==> config.mk <==
export PLATFORM = ihp-sg13g2
export DESIGN_NAME = ex_stage
export DESIGN_NICKNAME = d
export VERILOG_FILES = /design/src/rtl/ex_pkg.sv /design/src/rtl/ex_mul_radix4.sv /design/src/rtl/ex_stage.sv
export SDC_FILE = /design/constraint.sdc
export NUM_CORES = 1
export LEC_CHECK = 0
export ABC_AREA = 1
export BUFFER_PORTS_ARGS = -buffer_cell sg13g2_buf_2
export CAP_MARGIN = 20
export CORE_ASPECT_RATIO = 1.4
export CORE_MARGIN = 20
export CORE_UTILIZATION = 37
export CTS_BUF_LIST = sg13g2_buf_16
export DETAILED_ROUTE_END_ITERATION = 8
export PLACE_DENSITY = 0.57
export SLEW_MARGIN = 20
export SYNTH_ARGS = -nofsm -noshare
export SYNTH_HDL_FRONTEND = slang
export SYNTH_SLANG_ARGS = --single-unit
==> constraint.sdc <==
create_clock -name clk -period 14.8 [get_ports clk]
set_input_delay 2.96 -clock clk [delete_from_list [all_inputs] [get_ports clk]]
set_output_delay 2.96 -clock clk [all_outputs]
set_load 0.02 [all_outputs]
==> src/rtl/ex_pkg.sv <==
// Shared encodings for the execute stage: ALU opcodes, multiplier FSM states
// and the radix-4 Booth digit decode.
package ex_pkg;

    localparam logic [3:0] ALU_ADD   = 4'd0;
    localparam logic [3:0] ALU_SUB   = 4'd1;
    localparam logic [3:0] ALU_AND   = 4'd2;
    localparam logic [3:0] ALU_OR    = 4'd3;
    localparam logic [3:0] ALU_XOR   = 4'd4;
    localparam logic [3:0] ALU_SLL   = 4'd5;
    localparam logic [3:0] ALU_SRL   = 4'd6;
    localparam logic [3:0] ALU_SRA   = 4'd7;
    localparam logic [3:0] ALU_SLT   = 4'd8;
    localparam logic [3:0] ALU_SLTU  = 4'd9;
    localparam logic [3:0] ALU_BEQ   = 4'd10;
    localparam logic [3:0] ALU_BNE   = 4'd11;
    localparam logic [3:0] ALU_BLT   = 4'd12;
    localparam logic [3:0] ALU_BGE   = 4'd13;
    localparam logic [3:0] ALU_PASSB = 4'd14;

    localparam logic [1:0] MUL_IDLE = 2'd0;
    localparam logic [1:0] MUL_BUSY = 2'd1;
    localparam logic [1:0] MUL_DONE = 2'd2;

    localparam logic [2:0] BOOTH_ZERO = 3'd0;
    localparam logic [2:0] BOOTH_POS1 = 3'd1;
    localparam logic [2:0] BOOTH_POS2 = 3'd2;
    localparam logic [2:0] BOOTH_NEG1 = 3'd3;
    localparam logic [2:0] BOOTH_NEG2 = 3'd4;

    // Bits are {b[2i+1], b[2i], b[2i-1]}; the digit selects 0, +/-1 or +/-2 times the multiplicand.
    function automatic logic [2:0] booth_decode(input logic [2:0] bits);
        case (bits)
            3'b001, 3'b010: return BOOTH_POS1;
            3'b011:         return BOOTH_POS2;
            3'b100:         return BOOTH_NEG2;
            3'b101, 3'b110: return BOOTH_NEG1;
            default:        return BOOTH_ZERO;
        endcase
    endfunction

endpackage

==> src/rtl/ex_mul_radix4.sv <==
// Iterative radix-4 Booth multiplier producing the low XLEN bits of a*b.
// The first Booth digit is consumed on the accept cycle so the unit stalls for exactly XLEN/2 cycles.
module ex_mul_radix4
    import ex_pkg::*;
#(
    parameter int XLEN = 32
) (
    input  logic            clk,
    input  logic            rst,
    input  logic            start,
    input  logic            hold,
    input  logic [XLEN-1:0] a,
    input  logic [XLEN-1:0] b,
    output logic            busy,
    output logic            done,
    output logic [XLEN-1:0] product
);
    localparam int CW = $clog2(XLEN / 2 + 1);

    logic [1:0]      r_state;
    logic [XLEN-1:0] r_acc;
    logic [XLEN-1:0] r_mcand;
    logic [XLEN-1:0] r_mplier;
    logic            r_prev;
    logic [CW-1:0]   r_count;

    logic [XLEN-1:0] w_mcand;
    logic [2:0]      w_bits;
    logic [XLEN-1:0] w_pp;

    // In IDLE the digit comes straight from the operands; afterwards from the shifted copies.
    always_comb begin
        w_mcand = (r_state == MUL_IDLE) ? a : r_mcand;
        w_bits  = (r_state == MUL_IDLE) ? {b[1:0], 1'b0} : {r_mplier[1:0], r_prev};
        case (booth_decode(w_bits))
            BOOTH_POS1: w_pp = w_mcand;
            BOOTH_POS2: w_pp = {w_mcand[XLEN-2:0], 1'b0};
            BOOTH_NEG1: w_pp = -w_mcand;
            BOOTH_NEG2: w_pp = -{w_mcand[XLEN-2:0], 1'b0};
            default:    w_pp = '0;
        endcase
    end

    always_ff @(posedge clk) begin
        if (rst) begin
            r_state  <= MUL_IDLE;
            r_acc    <= '0;
            r_mcand  <= '0;
            r_mplier <= '0;
            r_prev   <= 1'b0;
            r_count  <= '0;
        end else begin
            case (r_state)
                MUL_IDLE: begin
                    if (start) begin
                        r_acc    <= w_pp;
                        r_mcand  <= {a[XLEN-3:0], 2'b00};
                        r_mplier <= {2'b00, b[XLEN-1:2]};
                        r_prev   <= b[1];
                        r_count  <= CW'(XLEN / 2 - 1);
                        r_state  <= MUL_BUSY;
                    end
                end
                MUL_BUSY: begin
                    r_acc    <= r_acc + w_pp;
                    r_mcand  <= {r_mcand[XLEN-3:0], 2'b00};
                    r_mplier <= {2'b00, r_mplier[XLEN-1:2]};
                    r_prev   <= r_mplier[1];
                    r_count  <= r_count - 1'b1;
                    if (r_count == CW'(1)) r_state <= MUL_DONE;
                end
                MUL_DONE: begin
                    if (!hold) r_state <= MUL_IDLE;
                end
                default: r_state <= MUL_IDLE;
            endcase
        end
    end

    assign busy    = start & (r_state != MUL_DONE);
    assign done    = (r_state == MUL_DONE);
    assign product = r_acc;

endmodule

==> src/rtl/ex_stage.sv <==
// Execute stage: inline ALU, branch/jump resolution against the predictor, and the EX->MEM register.
// Multiplies go to ex_mul_radix4 and hold upstream stages until the product is ready.
module ex_stage
    import ex_pkg::*;
#(
    parameter int XLEN    = 32,
    parameter int PC_BITS = 12
) (
    input  logic               clk,
    input  logic               rst,
    input  logic [XLEN-1:0]    ex_a,
    input  logic [XLEN-1:0]    ex_b,
    input  logic [XLEN-1:0]    ex_a2,
    input  logic [XLEN-1:0]    ex_b2,
    input  logic [3:0]         ex_alu_op,
    input  logic [4:0]         ex_rd,
    input  logic               ex_ld,
    input  logic               ex_str,
    input  logic               ex_byt,
    input  logic               ex_we,
    input  logic               ex_brn,
    input  logic               ex_jmp,
    input  logic               ex_mul,
    input  logic               ex_link_we,
    input  logic [XLEN-1:0]    ex_link_addr,
    input  logic               ex_bp_taken,
    input  logic [PC_BITS-1:0] ex_bp_target_pc,
    input  logic               mem_stall,
    output logic               ex_taken,
    output logic [PC_BITS-1:0] ex_redirect_pc,
    output logic               mul_busy,
    output logic [XLEN-1:0]    m_result,
    output logic [XLEN-1:0]    m_store_data,
    output logic [4:0]         m_rd,
    output logic               m_ld,
    output logic               m_str,
    output logic               m_byt,
    output logic               m_we
);
    localparam int SHW = $clog2(XLEN);

    logic [SHW-1:0]     w_shamt;
    logic               w_lt_s;
    logic               w_lt_u;
    logic               w_eq;
    logic               w_cond;
    logic [XLEN-1:0]    w_alu_result;
    logic [XLEN-1:0]    w_product;
    logic [XLEN-1:0]    w_result;
    logic               w_mul_busy;
    logic               w_mul_done;
    logic               w_actual_taken;
    logic               w_mispredict;
    logic [PC_BITS-1:0] w_target;
    logic               w_unused_a2_hi;

    assign w_shamt = ex_b[SHW-1:0];
    assign w_lt_s  = $signed(ex_a) < $signed(ex_b);
    assign w_lt_u  = ex_a < ex_b;
    assign w_eq    = ex_a == ex_b;

    always_comb begin
        case (ex_alu_op)
            ALU_SLT, ALU_BLT: w_cond = w_lt_s;
            ALU_SLTU:         w_cond = w_lt_u;
            ALU_BEQ:          w_cond = w_eq;
            ALU_BNE:          w_cond = !w_eq;
            ALU_BGE:          w_cond = !w_lt_s;
            default:          w_cond = 1'b0;
        endcase
    end

    always_comb begin
        case (ex_alu_op)
            ALU_ADD:   w_alu_result = ex_a + ex_b;
            ALU_SUB:   w_alu_result = ex_a - ex_b;
            ALU_AND:   w_alu_result = ex_a & ex_b;
            ALU_OR:    w_alu_result = ex_a | ex_b;
            ALU_XOR:   w_alu_result = ex_a ^ ex_b;
            ALU_SLL:   w_alu_result = ex_a << w_shamt;
            ALU_SRL:   w_alu_result = ex_a >> w_shamt;
            ALU_SRA:   w_alu_result = $unsigned($signed(ex_a) >>> w_shamt);
            ALU_SLT, ALU_SLTU, ALU_BEQ, ALU_BNE, ALU_BLT, ALU_BGE:
                       w_alu_result = {{(XLEN-1){1'b0}}, w_cond};
            ALU_PASSB: w_alu_result = ex_b;
            default:   w_alu_result = '0;
        endcase
    end

    ex_mul_radix4 #(.XLEN(XLEN)) u_mul (
        .clk     (clk),
        .rst     (rst),
        .start   (ex_mul),
        .hold    (mem_stall),
        .a       (ex_a),
        .b       (ex_b),
        .busy    (w_mul_busy),
        .done    (w_mul_done),
        .product (w_product)
    );

    assign mul_busy = w_mul_busy;

    // Only the low PC bits of the target operand name a fetch address.
    assign w_target       = ex_a2[PC_BITS-1:0];
    assign w_unused_a2_hi = ^ex_a2[XLEN-1:PC_BITS];
    assign w_actual_taken = ex_jmp | (ex_brn & w_cond);
    assign w_mispredict   = (ex_brn | ex_jmp) &
                            ((w_actual_taken != ex_bp_taken) |
                             (w_actual_taken & (w_target != ex_bp_target_pc)));
    assign ex_taken       = w_mispredict & !w_mul_busy;
    assign ex_redirect_pc = w_actual_taken ? w_target : ex_link_addr[PC_BITS-1:0];

    assign w_result = ex_link_we ? ex_link_addr :
                      (ex_mul ? (w_mul_done ? w_product : '0) : w_alu_result);

    // Stall holds everything; an in-flight multiply feeds bubbles until its DONE cycle.
    always_ff @(posedge clk) begin
        if (rst) begin
            m_result     <= '0;
            m_store_data <= '0;
            m_rd         <= '0;
            m_ld         <= 1'b0;
            m_str        <= 1'b0;
            m_byt        <= 1'b0;
            m_we         <= 1'b0;
        end else if (!mem_stall) begin
            if (w_mul_busy) begin
                m_result     <= '0;
                m_store_data <= '0;
                m_rd         <= '0;
                m_ld         <= 1'b0;
                m_str        <= 1'b0;
                m_byt        <= 1'b0;
                m_we         <= 1'b0;
            end else begin
                m_result     <= w_result;
                m_store_data <= ex_b2;
                m_rd         <= ex_rd;
                m_ld         <= ex_ld;
                m_str        <= ex_str;
                m_byt        <= ex_byt;
                m_we         <= ex_we;
            end
        end
    end

endmodule
==> impl_results.md, run 1 <==
* Total count of hold-check failures in the final report at 0
* Die extent in y at just over 400 µm
* Ratio of final minimum period to clock period at 0.710
* Clock-pin transition on the worst setup and hold timing paths at ~0.020 ns
* Min-delay worst type: reg2reg
* Buffers added on ports at roughly 260
* Detailed-route via count at between 20k and 25k
* Maximum number of buffers from clock root to sink at 3
* Req. time, crit path at 11.84 ns
* Transition time at the pin with the least slew margin at about 0.66 ns
* Relative slew slack at 0.737
* Slowest CP cell: buf_1
* Type of the worst setup path: in2out
* Data arrival time of the worst path at ~7.6 ns
* HPWL after detailed placement at between 100 and 150 mm
* WHS at ~0.3 ns
* Number of buffers inserted by hold repair at cts at 0
* Global-route wire length before repair at approximately 170 mm
* Starting density of the core at 0.377
* Violated checks: fanout limit
* Number of pins exceeding their max-slew limit in the final report at 0
* Wire length per cell after detailed routing at around 34 µm
* Synthesized netlist cell count at between 3k and 4k
* Ports at 280
* Highest clock rate at around 0.095 GHz
* Number of setup buffers added after CTS at 0
* Cell family with most CP delay: simple AND/OR/NAND/NOR gates
* Antenna violation net count after detailed routing at 0
* Number of global-route vias before repair at approximately 21k
* Clock latency at the later pin of the worst-skew pair at 0.31 ns
* Clock Root Buffer: buf_16
* First-pass DRT Iterations at 5
* Stage delay of the slowest cell on the critical path at 0.29 ns
* Minimum clock period at 10.51 ns
* Total of cells resized after clock tree synthesis at 0
* Critical path's most frequent cell: o21ai_1
* Count of unique library cells instantiated by Yosys at 39
* RSZ-0062 raised after global routing: no
* Number of max-cap violations at 0
* Synth Cell Area at 35300 µm²
* Final layout net count at around 3.8k
* Status: complete, but fails checks
* Reported leakage power at about 3500 nW
* Dominant cells by area after synthesis: dfrbpq_1, a21oi_1, nand2_1
* Crit Path Max Fanout at 8
* Global Route Usage Sum at 0.126
* Cell area after placement at roughly 37000 µm²
* Clock tree from TritonCTS: done
* Die width at 301 µm
* Number of max-fanout violations in the final report at 1
* Final count of negative-setup-slack endpoints at 0
* Max IR drop VDD at between 1 and 1.5 mV
* Via density per instance at 6.43
* Critical path buffers and inverters at 5
* Placer congestion estimate at between 0.6 and 0.7
* Number of sinks on the clock net at roughly 170
* Tap cells at 0
* Core region area at about 94000 µm²
* Area delta synth->final at 12.5%
* Fraction of synthesized cell area taken by the top area cell type at 0.240
* Total number of H-tree levels at 5
* Violation count after the first detailed-route iteration at roughly 2.1k
* Dominant synthesized flop cell: dfrbpq_1
* Area enclosed by the die boundary at between 100000 and 150000 µm²
* Flip-flop and latch count after synthesis at 173
* Share of cells above drive strength 1 at 0.133
* Yosys warning count at 1
* Part of the Yosys area used for sequential elements at 0.240
* Cell with the most instances after synthesis: nand2_1
* Final Cell Area at just under 40000 µm²
* Setup TNS at 0 ns
* Critical path capture point type: output port
* Row Count at 95
* Most frequent cells after synthesis: nand2_1, a21oi_1, nor2_1, inv_1, o21ai_1
* Pwr dens at 46.4 nW/µm²
* Number of inserted diodes at 0
* Startpoint Class: input port
* Detailed-route DRC error count at 0
* Residual overflow from global routing at 0
* Number of buffers created by CTS at 49
* Largest net degree at the start of global routing at 17
* Cell type with the highest aggregate area in the netlist: dfrbpq_1
* Filler cells at 6305
* Setup skew after layout at around 0.011 ns
* Post-Synthesis Mean Instance Area at between 10 and 15 µm²
* Total routed wirelength at roughly 120 mm
* Initial antenna violation count at 1
==> metrics by stage <==
stage | instances | setup slack, ns | power, mW | utilization
6_report | 3627 | 4.29 | 1.84 | 0.424
3_3_place_gp | 3565 | 4.52 | 1.16 | 0.400
3_5_place_dp | 3565 | 4.46 | 1.16 | 0.400
2_1_floorplan | 3313 | 5.90 | 1.04 | -
5_1_grt | 3627 | 3.91 | 1.92 | 0.424
4_1_cts | 3627 | 4.45 | 1.84 | 0.424
==> path summary, 6_finish.rpt <==
| path | cells past startpoint | endpoint | slack, ns | from |
|---|---|---|---|---|
| max | 41 | ex_redirect_pc[6] | 4.29 | ex_a[1] |
| min | 2 | u_mul.product[9]$_SDFFE_PP0P_ | 0.30 | u_mul.product[9]$_SDFFE_PP0P_ |
| max reg2reg | 43 | u_mul.product[31]$_SDFFE_PP0P_ | 9.89 | u_mul.r_state[0]$_SDFFE_PP0P_ |
| min reg2reg | 2 | u_mul.product[9]$_SDFFE_PP0P_ | 0.30 | u_mul.product[9]$_SDFFE_PP0P_ |
==> area by class of cell <==
cell class / instances / area (µm²) / share of cell area
Clock inverter: 13 / 70.8 / 0.00178
Clock buffer: 49 / 2220 / 0.0560
Multi-Input combinational cell: 2364 / 21500 / 0.541
Timing Repair Buffer: 503 / 4120 / 0.104
Sequential cell: 173 / 8480 / 0.213
Inverter: 352 / 2060 / 0.0520
Tie cell: 173 / 1260 / 0.0316
==> kinds of logic (layout without fill, tap and decap cells) <==
kind of cell,after synthesis,in the layout,synth area share
flip-flops,173,173,0.240
buffers and inverters,603,917,0.151
other,1,173,0.000206
AO/OA/AOI/OAI,968,968,0.265
XOR/XNOR,46,46,0.0189
AND/OR/NAND/NOR,1309,1309,0.304
multiplexers,41,41,0.0212
==> worst reg2reg max path, delay by kind of cell, from the launching register on <==
family / cells / stage delay (ns)
and+or+nand+nor: 32 / 2.82
xor gates and xnor gates: 1 / 0.14
AOI/OAI and AO/OA: 3 / 0.76
DFF: 1 / 0.23
buffers and inverters: 7 / 0.84
==> sequential cells by signal, indices dropped and copies added (netlist names) <==
name	flops
m_byt	1
m_ld	1
m_rd	5
m_result	32
m_store_data	32
m_str	1
m_we	1
u_mul.product	32
u_mul.r_count	5
u_mul.r_mcand	30
u_mul.r_mplier	30
u_mul.r_prev	1
u_mul.r_state	2
==> power breakdown <==
group / internal (mW) / switching (mW)
logic: 0.149 / 0.313
registers: 0.683 / 0.0173
clock network: 0.482 / 0.192
total: 1.31 / 0.523
==> routing by layer <==
| layer | wire length (µm) | vias to the layer above | track usage |
|---|---|---|---|
| Metal3 | 52800 | 1149 | 0.195 |
| Metal2 | 55800 | 10800 | 0.306 |
| Metal5 | 511 | - | 0.000962 |
| Metal4 | 12400 | 25 | 0.0140 |
| Metal1 | - | 11300 | - |
==> layout by cell type (no fill, tap or decap), types with 3 or more instances in the layout <==
cell type	count
a21o_1	17
a21oi_1	502
a21oi_2	15
a221oi_1	48
a22oi_1	91
and2_1	8
and3_1	4
buf_1	244
buf_16	49
buf_2	259
dfrbpq_1	173
inv_1	312
inv_2	41
inv_4	11
mux2_1	38
mux2_2	3
nand2_1	510
nand2_2	55
nand2b_1	82
nand2b_2	5
nand3_1	137
nand3b_1	12
nand4_1	24
nor2_1	318
nor2_2	41
nor2b_1	70
nor2b_2	3
nor3_1	23
nor4_1	15
o21ai_1	295
tiehi	173
xnor2_1	41
xor2_1	5
(Power assumes the default switching activity.)
==> run 2: changes to the inputs <==
--- a/config.mk
+++ b/config.mk
@@ -13,7 +13,7 @@
 export CORE_UTILIZATION = 37
 export CTS_BUF_LIST = sg13g2_buf_16
 export DETAILED_ROUTE_END_ITERATION = 8
-export PLACE_DENSITY = 0.57
+export PLACE_DENSITY = 0.6
 export SLEW_MARGIN = 20
 export SYNTH_ARGS = -nofsm -noshare
 export SYNTH_HDL_FRONTEND = slang
==> constraint.sdc (replaced) <==
create_clock -name clk -period 8.5 [get_ports clk]
set_input_delay 1.7 -clock clk [delete_from_list [all_inputs] [get_ports clk]]
set_output_delay 1.7 -clock clk [all_outputs]
set_load 0.02 [all_outputs]
==> impl_results.md, run 2 (synthesis gave the netlist of run 1 again) <==
* Number of global-route vias before repair at 21.2k (-0.85%)
* Detailed-route via count at 23.4k (+0.18%)
* Total count of hold-check failures in the final report at 0 (unchanged)
* Residual overflow from global routing at 0 (unchanged)
* Min-delay worst type: reg2reg
* Wl on Metal2 at 53.3 mm (-4.6%)
* Clock latency at the later pin of the worst-skew pair at 0.32 ns (about the same)
* Largest net degree at the start of global routing at 17 (unchanged)
* Type of the worst setup path: in2out
* Number of buffers created by CTS at 49 (unchanged)
* Buffers added on ports at 259 (unchanged)
* Transition time at the pin with the least slew margin at 0.551 ns (-0.109 ns)
* Critical path's most frequent cell: o21ai_1
* Area delta synth->final at 12.6% (about the same)
* Critical path capture point type: output port
* Relative slew slack at 0.780 (+0.0434)
* Tap cells at 0 (unchanged)
* RSZ-0062 raised after global routing: no
* Cell family with most CP delay: simple AND/OR/NAND/NOR gates
* Setup skew after layout at 0.0200 ns (+0.00880 ns)
* Die extent in y at 405 µm (unchanged)
* Slowest CP cell: buf_2
* Wire length on Metal3 at 51.9 mm (-1.7%)
* Antenna violation net count after detailed routing at 0 (unchanged)
* Data arrival time of the worst path at 5.73 ns (-1.82 ns)
* Starting density of the core at 0.377 (unchanged)
* Setup TNS at 0 ns (unchanged)
* Clock-pin transition on the worst setup and hold timing paths at 0.02 ns (about the same)
* Clock tree from TritonCTS: done
* Routed wl Metal4 at 15.0 mm (+21%)
* Final Cell Area at 39700 µm² (about the same)
* Final layout net count at 3811 (+0.053%)
* Initial antenna violation count at 0 (-1)
* Wire length per cell after detailed routing at 33.3 µm (-0.63%)
* Commonest non-fill, non-tap cell in the layout: nand2_1
* Total of cells resized after clock tree synthesis at 0 (unchanged)
* Placer congestion estimate at 0.620 (+2.8%)
* Total number of H-tree levels at 5 (unchanged)
* Pwr dens at 80.8 nW/µm² (+74%)
* Number of buffers inserted by hold repair at cts at 0 (unchanged)
* Detailed-route DRC error count at 0 (unchanged)
* Core region area at 93600 µm² (unchanged)
* WHS at 0.292 ns (-0.00759 ns)
* Via density per instance at 6.44 (about the same)
* Maximum number of buffers from clock root to sink at 3 (unchanged)
* Minimum clock period at between 7 and 8 ns
* Commonest cells after routing, fill and taps aside: nand2_1, a21oi_1, nor2_1
* Req. time, crit path at 6.80 ns (-5.04 ns)
* Number of max-cap violations at 0 (unchanged)
* Final count of negative-setup-slack endpoints at 0 (unchanged)
* Startpoint Class: input port
* HPWL after detailed placement at 104 mm (-0.50%)
* Number of pins exceeding their max-slew limit in the final report at 0 (unchanged)
* Number of max-fanout violations in the final report at 1 (unchanged)
* Global Route Usage Sum at 0.125 (-0.000798)
* First-pass DRT Iterations at 5 (unchanged)
* Ratio of final minimum period to clock period at 0.874
* Placement Setup Slack at 1.11 ns (-3.35 ns)
* Status: complete, but fails checks
* Critical path buffers and inverters at 4 (-1)
* Area enclosed by the die boundary at 122000 µm² (unchanged)
* Die width at 301 µm (unchanged)
* Crit Path Max Fanout at 8 (unchanged)
* Number of setup buffers added after CTS at 0 (unchanged)
* Fraction of the core area covered by cells at the end of the flow at 0.424 (about the same)
* Ports at 280 (unchanged)
* Violated checks: fanout limit
* Number of sinks on the clock net at 173 (unchanged)
* Violation count after the first detailed-route iteration at 2141 (+1.4%)
* Global-route wire length before repair at 167 mm (-0.76%)
* Final worst slack at 1.07 ns (-3.22 ns)
* Reported leakage power at 3470 nW (-0.34%)
* Clock Root Buffer: buf_16
* Row Count at 95 (unchanged)
* Stage delay of the slowest cell on the critical path at 0.26 ns (-0.03 ns)
* Cell area after placement at 37400 µm² (about the same)
* Max IR drop VDD at 2.69 mV (+120%)
* Highest clock rate at 0.135 GHz
* Total routed wirelength at 121 mm (-0.54%)
* Share of cells above drive strength 1 at 0.134 (+0.000202)
[run 2: per-layer routing]
metal / track usage / up-vias / part of all wire
Metal2: 0.298 / 10700 / 0.44
Metal1: - / 11300 / -
Metal5: 0 / - / 0.0058
Metal3: 0.193 / 1246 / 0.43
Metal4: 0.0229 / 56 / 0.12
[run 2: worst paths after layout]
check / start / endpoint / slack (ns) / cells after the start
worst min-delay path: u_mul.r_count[4]$_SDFFE_PP0P_ / u_mul.r_count[4]$_SDFFE_PP0P_ / 0.29 / 1
worst max-delay path: ex_a[1] / ex_redirect_pc[6] / 1.07 / 40
worst min register to register: u_mul.r_count[4]$_SDFFE_PP0P_ / u_mul.r_count[4]$_SDFFE_PP0P_ / 0.29 / 1
worst max register to register: u_mul.r_state[0]$_SDFFE_PP0P_ / u_mul.product[30]$_SDFFE_PP0P_ / 3.82 / 37
[run 2: through the flow]
step	cells	power [mW]
2_1_floorplan	3313	1.81
3_3_place_gp	3567	2.02
3_5_place_dp	3567	2.02
4_1_cts	3629	3.21
5_1_grt	3629	3.34
6_report	3630	3.21
[run 2: layout make-up]
cell class	count	area, µm²
inverter	352	2060
timing repair buffer	505	4140
multi-input combinational	2364	21500
antenna	1	5.44
sequential	173	8480
clock inverter	13	70.8
clock buffer	49	2220
tie	173	1260
fill	6350	53900
[run 2: worst reg2reg max path: cells and delay by family, from the launching register on]
kind,cells,stage delay (ns)
AO/OA/AOI/OAI,3,0.60
buffers and inverters,2,0.23
XOR/XNOR,1,0.10
flip-flops,1,0.23
AND/OR/NAND/NOR,31,3.39
[run 2: power by group]
group | total (mW) | switching [mW] | internal [mW]
Sequential | 1.22 | 0.0290 | 1.19
Combinational | 0.810 | 0.549 | 0.260
Clock | 1.18 | 0.338 | 0.840
==> run 3: changes to the inputs <==
--- a/config.mk
+++ b/config.mk
@@ -9,7 +9,7 @@
 export BUFFER_PORTS_ARGS = -buffer_cell sg13g2_buf_2
 export CAP_MARGIN = 20
 export CORE_ASPECT_RATIO = 1.4
-export CORE_MARGIN = 20
+export CORE_MARGIN = 24
 export CORE_UTILIZATION = 37
 export CTS_BUF_LIST = sg13g2_buf_16
 export DETAILED_ROUTE_END_ITERATION = 8
@@ -17,4 +17,5 @@
 export SLEW_MARGIN = 20
 export SYNTH_ARGS = -nofsm -noshare
 export SYNTH_HDL_FRONTEND = slang
+export SYNTH_HIERARCHICAL = 1
 export SYNTH_SLANG_ARGS = --single-unit
==> impl_results.md, run 3 <==
* Dominant synthesized flop cell: dfrbpq_1
* Wire length per cell after detailed routing at 32.5 µm (-2.3%)
* Via density per instance at 6.43 (-0.22%)
* Clock-pin transition on the worst setup and hold timing paths at 0.02 ns (about the same)
* Number of sinks on the clock net at 173 (unchanged)
* Global Route Usage Sum at 0.120 (-0.00539)
* Flip-flop and latch count after synthesis at 173 (unchanged)
* Detailed-route via count at 22.9k (-2.2%)
* Clock Root Buffer: buf_16
* Hold path depth at 2 (+1)
* Core region area at 89600 µm² (-4.3%)
* FF-to-FF path depth at 42 (+14%)
* Yosys warning count at 4 (+3)
* Data arrival time of the worst path at 5.10 ns (-0.63 ns)
* Number of global-route vias before repair at 20.9k (-1.1%)
* Clock latency at the later pin of the worst-skew pair at 0.31 ns (about the same)
* Part of the Yosys area used for sequential elements at 0.252 (+0.0116)
* Combinational share of power at 0.252 (about the same)
* Critical path capture point type: output port
* Initial antenna violation count at 0 (unchanged)
* HPWL after detailed placement at 99.1 mm (-4.5%)
* Final layout net count at 3739 (-1.9%)
* Total number of H-tree levels at 5 (unchanged)
* Min-delay worst type: reg2reg
* Residual overflow from global routing at 0 (unchanged)
* Capture endpoint of the worst hold path: u_mul/r_mplier[8]$_SDFFE_PP0P_
* Hold Crit Start: u_mul/r_mplier[10]$_SDFFE_PP0P_
* Routed wl Metal4 at 12.6 mm (-16%)
* Share of cells above drive strength 1 at 0.130 (-0.00348)
* Starting density of the core at 0.376 (-0.00125)
* Critical path buffers and inverters at 6 (+2)
* Post-Synthesis Mean Instance Area at 11.0 µm² (-1.8%)
* Req. time, crit path at 6.80 ns (about the same)
* Number of pins exceeding their max-slew limit in the final report at 0 (unchanged)
* Area enclosed by the die boundary at 123000 µm² (+0.53%)
* Number of setup buffers added after CTS at 0 (unchanged)
* Commonest cells after routing, fill and taps aside: nand2_1, a21oi_1, inv_1
* First-pass DRT Iterations at 5 (unchanged)
* Die width at 303 µm (+0.65%)
* Most frequent cells after synthesis: nand2_1, a21oi_1, nor2_1, inv_1, o21ai_1
* Type of the worst setup path: in2out
* Stage delay of the slowest cell on the critical path at 0.27 ns (about the same)
* Switching power as a share of total power at 0.283 (-0.00242)
* Number of max-cap violations at 0 (unchanged)
* Number of inserted diodes at 0 (-1)
* Buffers added on ports at 259 (unchanged)
* Placer congestion estimate at 0.637 (+2.6%)
* Setup TNS at 0 ns (unchanged)
* Setup skew after layout at 0.0151 ns (-0.00499 ns)
* Capturing point of the worst reg2reg path: u_mul/product[30]$_SDFFE_PP0P_
* Cell type with the highest aggregate area in the netlist: dfrbpq_1
* Relative slew slack at 0.811 (+0.0313)
* Crit Path Max Fanout at 8 (unchanged)
* Number of buffers inserted by hold repair at cts at 0 (unchanged)
* Synthesized netlist cell count at 3051 (-2.9%)
* Highest clock rate at 0.147 GHz (+9.2%)
* Die extent in y at 405 µm (-0.12%)
* Total count of hold-check failures in the final report at 0 (unchanged)
* Global-route wire length before repair at 164 mm (-1.7%)
* Critical path's most frequent cell: nand2_2
* Total of cells resized after clock tree synthesis at 0 (unchanged)
* Status: complete, but fails checks
* Reported leakage power at 3270 nW (-5.8%)
* Number of max-fanout violations in the final report at 1 (unchanged)
* Antenna violation net count after detailed routing at 0 (unchanged)
* Count of unique library cells instantiated by Yosys at 37 (-5.1%)
* Detailed-route DRC error count at 0 (unchanged)
* Maximum number of buffers from clock root to sink at 3 (unchanged)
* Dominant cells by area after synthesis: dfrbpq_1, a21oi_1, nand2_1
* Ports at 280 (unchanged)
* Clock tree from TritonCTS: done
* Commonest non-fill, non-tap cell in the layout: nand2_1
* Area delta synth->final at 16.4%
* Startpoint Class: input port
* Violation count after the first detailed-route iteration at 1916 (-11%)
* Largest net degree at the start of global routing at 17 (unchanged)
* Sw power at 0.912 mW (-0.42%)
* Wl on Metal2 at 52.4 mm (-1.6%)
* Cell family with most CP delay: simple AND/OR/NAND/NOR gates
* Design internal power at 2.31 mW (+0.78%)
* Sequential share of power at 0.381 (about the same)
* Number of buffers created by CTS at 49 (unchanged)
* Clock Power Share at 0.367 (about the same)
* Final cell count without fillers at 3557 (-2.0%)
* RSZ-0062 raised after global routing: no
* Cell with the most instances after synthesis: nand2_1
* Fraction of synthesized cell area taken by the top area cell type at 0.252 (+0.0116)
* R2R Path Start: u_mul/r_state[1]$_SDFFE_PP0P_
* Total routed wirelength at 116 mm (-4.3%)
* Register-to-Register Setup Slack at 4.04 ns (+0.22 ns)
* Minimum clock period at 6.80 ns (-0.626 ns)
* Transition time at the pin with the least slew margin at 0.473 ns (-0.0785 ns)
* Row Count at 93 (-2.1%)
* Slowest CP cell: nand3_1
* Max IR drop VDD at 2.98 mV (+11%)
* Final count of negative-setup-slack endpoints at 0 (unchanged)
* Wire length on Metal3 at 50.6 mm (-2.6%)
* Synth Cell Area at 33700 µm² (-4.6%)
* Ratio of final minimum period to clock period at 0.800 (-0.0736)
* Violated checks: fanout limit
* Tap cells at 0 (unchanged)
* Pwr dens at 82.2 nW/µm² (+1.8%)
* Cells after DPL at 3495 (-2.0%)
[run 3: kinds of logic (layout without fill, tap and decap cells)]
group | after synthesis | count (layout) | synth area share
compound gates | 849 | 849 | 0.248
xor+xnor | 53 | 53 | 0.0229
buf+inv | 557 | 892 | 0.117
flops | 173 | 173 | 0.252
mux | 35 | 35 | 0.0189
other cells | 2 | 173 | 0.000431
simple gates | 1382 | 1382 | 0.342
[run 3: how the worst max path moves through the flow]
| stage | from | end | slack (ns) | cells past startpoint |
|---|---|---|---|---|
| floorplan | ex_a[1] | ex_redirect_pc[10] | 2.99 | 33 |
| finish | ex_b[1] | ex_redirect_pc[1] | 1.70 | 33 |
| CTS | ex_b[0] | ex_redirect_pc[1] | 1.73 | 34 |
| global placement | ex_b[0] | ex_redirect_pc[1] | 1.78 | 34 |
| global route | ex_b[1] | ex_redirect_pc[1] | 1.38 | 33 |
| detailed placement | ex_b[0] | ex_redirect_pc[1] | 1.74 | 34 |
[run 3: final cells by class]
cell class / count / area, µm²
fill: 5956 / 50400
multi-input combinational: 2319 / 21300
sequential: 173 / 8480
timing repair buffer: 488 / 4010
clock buffer: 49 / 2220
inverter: 342 / 1900
tie: 173 / 1260
clock inverter: 13 / 70.8
[run 3: stage by stage]
stage          worst slack, ns  total power [mW]  utilization  hold slack (ns)  cell area, µm²
2_1_floorplan             2.99              1.80            -            0.262           34900
3_3_place_gp              1.78              2.03        0.412            0.286           36900
3_5_place_dp              1.74              2.03        0.412            0.289           36900
4_1_cts                   1.73              3.22        0.437            0.297           39200
5_1_grt                   1.38              3.36        0.437            0.301           39200
6_report                  1.70              3.22        0.437            0.295           39200
[run 3: per-layer routing]
metal | vias up | part of all wire | global-route usage
Metal1 | 11100 | - | -
Metal5 | - | 0.0017 | 0
Metal2 | 10500 | 0.45 | 0.293
Metal3 | 1200 | 0.44 | 0.185
Metal4 | 27 | 0.11 | 0.0145
[run 3: power groups by stage]
stage / registers, mW / logic [mW] / clock network (mW)
floorplan: 1.23 / 0.568 / 0
global route: 1.23 / 0.898 / 1.23
CTS: 1.23 / 0.801 / 1.19
global placement: 1.23 / 0.795 / 0
detailed placement: 1.24 / 0.798 / 0
finish: 1.23 / 0.812 / 1.18
[run 3: tightest hold or removal path, stage by stage (launching register included)]
cell      delay, ns
dfrbpq_1       0.17
nand2_1        0.04
a21oi_1        0.05
